[src/rtl/pes_usr_if.sv]
// Bus bundle for the universal shift register.
// in/cnt flow master->slave, q flows slave->master.
interface pes_usr_if #(
  parameter int WIDTH = 4
);
  logic [WIDTH-1:0] in;
  logic [1:0]       cnt;
  logic [WIDTH-1:0] q;

  modport master (
    output in,
    output cnt,
    input  q
  );

  modport slave (
    input  in,
    input  cnt,
    output q
  );
endinterface

[src/rtl/pes_usr.sv]
// Universal shift register: hold, shift right, shift left or load.
// Ports: clk, rst (async, active-low), bus.in/bus.cnt in, bus.q out.
module pes_usr #(
  parameter int WIDTH = 4
) (
  input  logic       clk,
  input  logic       rst,
  pes_usr_if.slave   bus
);
  logic [WIDTH-1:0] q_r;

  assign bus.q = q_r;

  always_ff @(posedge clk or negedge rst) begin
    if (!rst) begin
      q_r <= '0;
    end else begin
      unique case (bus.cnt)
        2'b00: q_r <= q_r;
        // serial-in at MSB comes from in's MSB
        2'b01: q_r <= {bus.in[WIDTH-1],
                       q_r[WIDTH-1:1]};
        // serial-in at LSB comes from in's LSB
        2'b10: q_r <= {q_r[WIDTH-2:0],
                       bus.in[0]};
        2'b11: q_r <= bus.in;
        default: q_r <= 'x;
      endcase
    end
  end
endmodule

[src/flat_wrapper.sv]
// flat-port wrapper written by rule: the top's interface ports become plain ports
module pes_usr_flat 
#(
  parameter int WIDTH = 4
)
  (clk, rst, bus_in, bus_cnt, bus_q);
  pes_usr_if #(.WIDTH(WIDTH)) bus_i ();
  input  logic clk;
  input  logic rst;
  input wire logic [$bits(bus_i.in)-1:0] bus_in;
  input wire logic [$bits(bus_i.cnt)-1:0] bus_cnt;
  output wire logic [$bits(bus_i.q)-1:0] bus_q;
  assign bus_i.in = bus_in;
  assign bus_i.cnt = bus_cnt;
  assign bus_q = bus_i.q;
  pes_usr #(.WIDTH(WIDTH)) u_core (.clk(clk), .rst(rst), .bus(bus_i));
endmodule
[config.mk]
export PLATFORM = ihp-sg13g2
export DESIGN_NAME = pes_usr_flat
export DESIGN_NICKNAME = d
export VERILOG_FILES = /design/src/rtl/pes_usr_if.sv /design/src/rtl/pes_usr.sv /design/src/flat_wrapper.sv
export SDC_FILE = /design/constraint.sdc
export NUM_CORES = 1
export LEC_CHECK = 0
export ABC_AREA = 1
export BUFFER_PORTS_ARGS = -buffer_cell sg13g2_buf_2
export CORE_AREA = 20 20 83 86
export CTS_BUF_LIST = sg13g2_buf_8
export CTS_CLUSTER_DIAMETER = 100
export DETAILED_ROUTE_END_ITERATION = 8
export DIE_AREA = 0 0 103 106
export HOLD_SLACK_MARGIN = 0.03
export PLACE_DENSITY_LB_ADDON = 0.15
export RECOVER_POWER = 25
export SYNTH_ARGS = -nofsm -noshare
export SYNTH_HDL_FRONTEND = slang
export SYNTH_SLANG_ARGS = --single-unit
[constraint.sdc]
create_clock -name clk -period 1.1 [get_ports clk]
set_input_delay 0.22 -clock clk [delete_from_list [all_inputs] [get_ports clk]]
set_output_delay 0.22 -clock clk [all_outputs]
set_load 0.1 [all_outputs]
==> out/qor.csv, run 1 <==
metric;value;unit
family with the most delay on the worst path;buffers and inverters;
antenna viol nets, final;0;
Longest Clk Path Bufs;2;
WHS;0.289;ns
DRC Markers;0;
Crit Reg-Reg Startpoint;u_core.bus.q[1];
Fmax;1.27;GHz
DRT Wirelength;1010;um
worst-skew pair later-pin latency;0.12;ns
Tot GR Track Use;1.55;%
first-pass detailed-route iteration total;3;
Stages on worst setup path;1;
Worst-Margin Slew;0.217;ns
CTS tree;built;
Crit Reg-Reg Endpoint;u_core.bus.q[2];
clk slew on worst S/H paths;0.02;ns
Fillers;296;
vias per cell;4.62;
max_slew headroom;91.3;%
Unique masters post-synth;11;
Main synth FF type;dfrbpq_1;
cells resized by post-CTS repair;0;
number of port buffers;11;
site row count;16;
post-synth top area share;45.2;%
Power Density;1020;mW/mm^2
Period Utilization, post-route;71.6;%
most frequent cell after synthesis;nand2_1;
final setup vio count;0;
top post-synthesis cells by area;dfrbpq_1, nand2_1, a21oi_1;
Mapped Cells;31;
RD Place Congestion;0.462;
Well Taps;0;
Lkg Pwr;199;nW
Final Cell Area;586;sq um
Slowest cell on crit path;buf_2;
Mapped Area;434;sq um
maxcap violations;0;
initial antenna violation count;0;
syn nets;39;
final hold vios;0;
top cells by count, synth;nand2_1, a21oi_1, dfrbpq_1, inv_1, nand3_1;
Hold Path Class;primary input to register;
Yosys reg bits;4;
H-tree depth reported by CTS;1;
max reg flops;4;
r2r worst-path depth;4;
arrival time of the worst setup path;0.57;ns
critical path startpoint;u_core.bus.q[1];
Initial Util;11.5;%
number of clock sinks;4;
Initial DRC Count;1;
type of the worst setup path;register to primary output;
DP Area;517;sq um
peak supply drop;0.00131;V
CP Data Required Time;0.88;ns
Avg WL per Cell;22.4;um
register area;196;sq um
skew final;0.000698;ns
CP max FO;4;
I/O Pins;12;
antenna cells;0;
Die X;103;um
Die ar.;0.0109;sq mm
Post-CTS Hold Fix Bufs;0;
Setup crit end kind;primary output;
max-slew violations;0;
first-pass GRT wire length;1630;um
vias in the first global route;230;
Non-Filler Instances;45;
Root Driver;buf_8;
WP buf/inv;1;
min cycle time layout;0.788;ns
DP Wirelength;862;um
GR Overflow Total;0;
Critical Path End;bus_q[1];
Ys Warns;1;
dpl cells;42;
Core Footprint;0.00377;sq mm
largest net degree at the start of global routing;8;
share of cells above drive strength 1;31.1;%
RSZ-0062 raised after global routing;false;
Worst setup SP type;register;
Syn Area/Cell;14.0;sq um
CTS Buf Count;3;
DR vias;208;
Layout area overhead;35.1;%
status;completed;
final setup TNS;0;ns
pins over their fanout limit;0;
setup slack, reg-to-reg;0.54;ns
post-CTS setup buffer count;0;
area of the multi-input gates;192;sq um
die height;106;um
Crit path largest cell delay;0.24;ns
worst-path cell chain;buf_2;
post-synthesis sequential area ratio;45.2;%
# nets final;55;
Yosys top cell by area;dfrbpq_1;
==> logic make-up after synthesis <==
| logic type | synth area share, % |
|---|---|
| XOR/XNOR | 3.35 |
| buffers and inverters | 10.5 |
| flip-flops | 45.2 |
| AND/OR/NAND/NOR | 32.6 |
| AO/OA/AOI/OAI | 8.37 |
==> through the flow <==
stage,utilization (%),power [W],setup slack (ns)
after CTS,15.6,0.000606,0.297
after floorplan,-,0.000321,0.248
after global routing,15.5,0.000624,0.283
final,15.5,0.000598,0.312
after detailed placement,13.7,0.000353,0.339
after global placement,13.7,0.000355,0.327
==> final cells by class <==
cell class,count,share of cell area [%]
Clock buffer,3,12.1
Inverter,4,3.72
Multi-Input combinational cell,22,32.8
Sequential cell,4,33.4
Timing Repair Buffer,12,18.0
==> where the power goes <==
group	internal (W)	switching, W
Clock	0.000199	0.0000491
Sequential	0.000217	0.0000108
Combinational	0.0000311	0.0000906
Total	0.000447	0.000150
==> worst min-delay path by stage <==
stage               cells after the start             from               to  slack [ns]
detailed placement                      2  u_core.bus.q[3]  u_core.bus.q[3]        0.32
floorplan                               0              rst  u_core.bus.q[0]        0.32
global route                            3        bus_in[2]  u_core.bus.q[2]        0.31
finish                                  3        bus_in[2]  u_core.bus.q[2]        0.29
CTS                                     3        bus_in[2]  u_core.bus.q[2]        0.29
global placement                        2  u_core.bus.q[2]  u_core.bus.q[2]        0.33
==> metal layers <==
metal	wire length, um	vias to the layer above	GRT usage, %	share of wire, %
Metal4	0	0	0	0
Metal3	400	0	2.40	40
Metal1	-	129	-	-
Metal5	0	-	0	0
Metal2	607	79	4.05	60
==> layout by cell type (no fill, tap or decap) <==
master    instances
buf_2            10
nand2_1           8
inv_1             4
a21oi_1           4
dfrbpq_1          4
nand3_1           3
buf_8             3
nor2b_1           2
nor2_1            2
buf_1             2
nor2_2            1
xnor2_1           1
nand3b_1          1
==> worst register-to-register path, stage by stage (launching register included) <==
cell	delay, ns
dfrbpq_1	0.20
inv_1	0.04
nand2_1	0.05
a21oi_1	0.08
a21oi_1	0.07
No activity file was read; power rests on OpenSTA's default activity.
==> run 2, diff against run 1 <==
==> constraint.sdc (replaced) <==
create_clock -name clk -period 0.8 [get_ports clk]
set_input_delay 0.16 -clock clk [delete_from_list [all_inputs] [get_ports clk]]
set_output_delay 0.16 -clock clk [all_outputs]
set_load 0.1 [all_outputs]
==> run 2 against run 1 <==
  * Combinational power grew 37%
  * Via count grew 0.48%
  * Critical path type unchanged
  * Power grew 40%
  * Largest power group unchanged
  * Global-route usage is essentially flat
  * Clock power grew 42%
  * Highest routed layer unchanged
  * Utilization grew 0.29 points
==> out/qor.csv, run 2 (synthesis results as in run 1) <==
metric;value;unit
max-slew violations;0;
Crit path largest cell delay;0.22;ns
DR WL Metal3;523;um
Die X;103;um
worst slack at placement;0.136;ns
Worst setup SP type;register;
status;completed;
Layout area overhead;37.7;%
final hold vios;0;
DP Wirelength;915;um
die height;106;um
wire length on Metal2;542;um
Slowest cell on crit path;buf_2;
max_slew headroom;91.4;%
worst-skew pair later-pin latency;0.12;ns
DP Area;523;sq um
most frequent cells in the layout;buf_2, nand2_1, inv_1, a21oi_1;
RSZ-0062 raised after global routing;false;
peak supply drop;0.00547;V
Lkg Pwr;200;nW
antenna viol nets, final;0;
largest net degree at the start of global routing;9;
final setup TNS;0;ns
first-pass GRT wire length;1680;um
cells resized by post-CTS repair;0;
family with the most delay on the worst path;buffers and inverters;
Initial DRC Count;9;
worst-path cell chain;buf_2;
min cycle time layout;0.691;ns
post-CTS setup buffer count;0;
RD Place Congestion;0.472;
CP Data Required Time;0.64;ns
Initial Util;11.5;%
Period Utilization, post-route;86.4;%
Power Density;1400;mW/mm^2
Final Cell Area;597;sq um
Worst-Margin Slew;0.215;ns
first-pass detailed-route iteration total;2;
Pwr Total;0.000838;W
vias in the first global route;255;
H-tree depth reported by CTS;1;
final setup vio count;0;
I/O Pins;12;
CTS Buf Count;3;
worst setup margin;0.109;ns
Core Footprint;0.00377;sq mm
initial antenna violation count;0;
Setup crit end kind;primary output;
Hold Path Class;primary input to register;
Well Taps;0;
type of the worst setup path;register to primary output;
pins over their fanout limit;0;
antenna cells;0;
DRT Wirelength;1070;um
Root Driver;buf_8;
Non-Filler Instances;46;
commonest non-fill, non-tap cell in the layout;buf_2;
Post-CTS Hold Fix Bufs;0;
maxcap violations;0;
Longest Clk Path Bufs;2;
number of port buffers;11;
Die ar.;0.0109;sq mm
DRC Markers;0;
vias per cell;4.54;
DR vias;209;
CTS tree;built;
CP max FO;4;
# nets final;55;
clk slew on worst S/H paths;0.02;ns
Fmax;1.45;GHz
Avg WL per Cell;23.2;um
Metal4 WL;0;um
site row count;16;
dpl cells;42;
share of cells above drive strength 1;37.0;%
Tot GR Track Use;1.60;%
arrival time of the worst setup path;0.53;ns
GR Overflow Total;0;
number of clock sinks;4;
WP buf/inv;1;
max reg flops;4;
skew final;0.00182;ns
==> run 2: where the power goes <==
group | internal, W | switching (W) | total, W
sequential | 0.000303 | 0.0000145 | 0.000318
clock | 0.000278 | 0.0000745 | 0.000353
combinational | 0.0000429 | 0.000124 | 0.000167
==> run 2: worst paths after layout <==
| check | startpoint | to | slack, ns | cells after the start |
|---|---|---|---|---|
| worst max-delay path | u_core.bus.q[1] | bus_q[1] | 0.11 | 1 |
| worst min-delay path | bus_in[1] | u_core.bus.q[1] | 0.22 | 3 |
| worst max register to register | u_core.bus.q[1] | u_core.bus.q[2] | 0.26 | 4 |
| worst min register to register | u_core.bus.q[1] | u_core.bus.q[1] | 0.32 | 2 |
| max in group asynchronous | rst | u_core.bus.q[1] | 0.49 | 1 |
| min in group asynchronous | rst | u_core.bus.q[3] | 0.29 | 1 |
==> run 2: worst reg2reg max path, stage by stage, from the launching register on <==
cell and delay [ns]:
dfrbpq_2 0.19, inv_1 0.03, nand2_1 0.05, a21oi_1 0.08, a21oi_1 0.06
==> run 2: final cells by class <==
class                           count  area [sq um]
Multi-Input combinational cell     22           192
Sequential cell                     4           201
Clock inverter                      1          5.44
Clock buffer                        3          70.8
Fill cell                         287          3180
Timing Repair Buffer               12           105
Inverter                            4          21.8
==> run 2: per-stage QoR <==
step	utilization, %	hold slack, ns
final	15.8	0.221
after global routing	15.8	0.237
after CTS	15.9	0.223
after detailed placement	13.8	0.319
after global placement	13.8	0.311
after floorplan	-	0.257
==> run 2: routing by layer <==
metal | vias up | track usage [%] | part of all wire (%)
Metal5 | - | 0 | 0
Metal4 | 0 | 0 | 0
Metal3 | 0 | 2.96 | 49
Metal2 | 79 | 3.49 | 51
Metal1 | 130 | - | -
==> run 3, diff against run 2 <==
--- a/config.mk
+++ b/config.mk
@@ -5,8 +5,9 @@
 export SDC_FILE = /design/constraint.sdc
 export NUM_CORES = 1
 export LEC_CHECK = 0
-export ABC_AREA = 1
 export BUFFER_PORTS_ARGS = -buffer_cell sg13g2_buf_2
+export CELL_PAD_IN_SITES_DETAIL_PLACEMENT = 1
+export CELL_PAD_IN_SITES_GLOBAL_PLACEMENT = 2
 export CORE_AREA = 20 20 83 86
 export CTS_BUF_LIST = sg13g2_buf_8
 export CTS_CLUSTER_DIAMETER = 100
@@ -15,6 +16,7 @@
 export HOLD_SLACK_MARGIN = 0.03
 export PLACE_DENSITY_LB_ADDON = 0.15
 export RECOVER_POWER = 25
+export REMOVE_ABC_BUFFERS = 1
 export SYNTH_ARGS = -nofsm -noshare
 export SYNTH_HDL_FRONTEND = slang
 export SYNTH_SLANG_ARGS = --single-unit
==> run 3 against run 2 <==
  * Design area down 14%
  * Via count shrank 36%
  * Utilization is 2.2 points lower
==> out/qor.csv, run 3 <==
metric;value;unit
Die ar.;0.0109;sq mm
antenna viol nets, final;0;
Hold Crit Depth;2;
Period Utilization, post-route;89.5;%
Worst setup SP type;register;
post-synth top area share;56.8;%
family with the most delay on the worst path;buffers and inverters;
Main synth FF type;dfrbpq_1;
min cycle time layout;0.716;ns
final setup vio count;0;
number of port buffers;11;
Initial DRC Count;20;
CP Data Required Time;0.64;ns
wire length on Metal2;414;um
Core Footprint;0.00377;sq mm
DR vias;134;
CTS tree;built;
Tot GR Track Use;1.40;%
commonest non-fill, non-tap cell in the layout;buf_2;
Metal4 WL;0;um
worst slack at placement;0.141;ns
Well Taps;0;
antenna cells;0;
WHS;0.234;ns
status;completed;
first-pass GRT wire length;1330;um
top post-synthesis cells by area;dfrbpq_1, mux4_1, mux2_1;
maxcap violations;0;
CTS Buf Count;3;
Crit Reg-Reg Startpoint;u_core.bus.q[1];
vias in the first global route;168;
critical path startpoint;u_core.bus.q[2];
hold endpoint;u_core.bus.q[0];
top sig layer;Metal3;
H-tree depth reported by CTS;1;
Root Driver;buf_8;
Longest Clk Path Bufs;2;
Crit Reg-Reg Endpoint;u_core.bus.q[0];
peak supply drop;0.00400;V
skew final;0.000244;ns
worst-path cell chain;buf_2;
max-slew violations;0;
Crit path largest cell delay;0.23;ns
max_slew headroom;91.4;%
DRC Markers;0;
# nets final;34;
RD Place Congestion;0.494;
Worst-Margin Slew;0.216;ns
most frequent cells in the layout;buf_2, mux2_1, dfrbpq_1, buf_8, mux4_1;
Setup crit end kind;primary output;
cells resized by post-CTS repair;0;
Yosys top cell by area;dfrbpq_1;
Lkg Pwr;206;nW
final hold vios;0;
Power Density;1710;mW/mm^2
largest net degree at the start of global routing;5;
number of clock sinks;4;
DRT Wirelength;910;um
WP buf/inv;1;
GR Overflow Total;0;
Yosys reg bits;4;
initial antenna violation count;0;
clk slew on worst S/H paths;0.02;ns
pins over their fanout limit;0;
arrival time of the worst setup path;0.56;ns
Mapped Area;345;sq um
setup slack, reg-to-reg;0.26;ns
share of cells above drive strength 1;54.2;%
Avg WL per Cell;37.9;um
RSZ-0062 raised after global routing;false;
top cells by count, synth;dfrbpq_1, mux2_1, mux4_1;
post-CTS setup buffer count;0;
die height;106;um
DR WL Metal3;495;um
Fmax;1.40;GHz
vias per cell;5.58;
simple-gate share of the synthesized area;0;%
type of the worst setup path;register to primary output;
Syn Area/Cell;34.5;sq um
max reg flops;4;
first-pass detailed-route iteration total;2;
Die X;103;um
I/O Pins;12;
Post-CTS Hold Fix Bufs;0;
Initial Util;9.13;%
XOR/XNOR Fraction of Synth Area;0;%
r2r worst-path depth;2;
post-synthesis compound-gate area fraction;0;%
Mapped Cells;10;
Slowest cell on crit path;buf_2;
multiplexer share of the synthesized area;43.2;%
site row count;16;
Layout area overhead;48.9;%
Hold Path Class;primary input to register;
worst-skew pair later-pin latency;0.12;ns
Unique masters post-synth;3;
Hold Crit Start;bus_in[0];
CP max FO;4;
largest family of logic cells by synthesized area;multiplexers;
worst setup margin;0.0844;ns
Ys Warns;1;
post-synthesis sequential area ratio;56.8;%
-- run 3: cell types whose count changed after synthesis, sizes merged, moves of 2 or more --
cell / delta
a21oi: -4
inv: -4
mux2: +4
mux4: +2
nand2: -8
nand3: -3
nor2: -3
nor2b: -2
-- run 3: layout make-up --
class	instances	area (sq um)
clock buffers	3	70.8
repair buffers	11	98.0
multi-input cells	6	149
fillers	285	3260
flip-flops and latches	4	196
-- run 3: through the flow --
step           instances  setup TNS (ns)  power, W  cell area, sq um  util [%]
3_5_place_dp          21               0  0.000542               445      11.8
3_3_place_gp          21               0  0.000542               445      11.8
6_report              24               0  0.000879               513      13.6
4_1_cts               24               0  0.000890               515      13.7
2_1_floorplan         10          -0.163  0.000483               345         -
5_1_grt               24               0  0.000915               513      13.6
-- run 3: cell families (layout without fill, tap and decap cells) --
group                  Yosys count  count (layout)
buffers and inverters            0              14
multiplexers                     6               6
flip-flops                       4               4
-- run 3: worst max path at each step --
| stage | endpoint | slack (ns) | cells past startpoint |
|---|---|---|---|
| finish | bus_q[2] | 0.08 | 1 |
| global route | bus_q[1] | 0.03 | 1 |
| CTS | bus_q[2] | 0.06 | 1 |
| detailed placement | u_core.bus.q[3] | 0.14 | 3 |
| global placement | u_core.bus.q[3] | 0.14 | 3 |
| floorplan | u_core.bus.q[0] | -0.04 | 2 |
-- run 3: metal layers --
metal   vias to the layer above  track usage, %
Metal1                       75               -
Metal4                        0               0
Metal5                        -               0
Metal3                        0            2.50
Metal2                       59            3.17
-- run 3: report_power, final --
| part | internal [W] | switching, W | total [W] |
|---|---|---|---|
| combinational | 0.0000611 | 0.000143 | 0.000204 |
| sequential | 0.000310 | 0.0000190 | 0.000329 |
| clock | 0.000274 | 0.0000710 | 0.000345 |
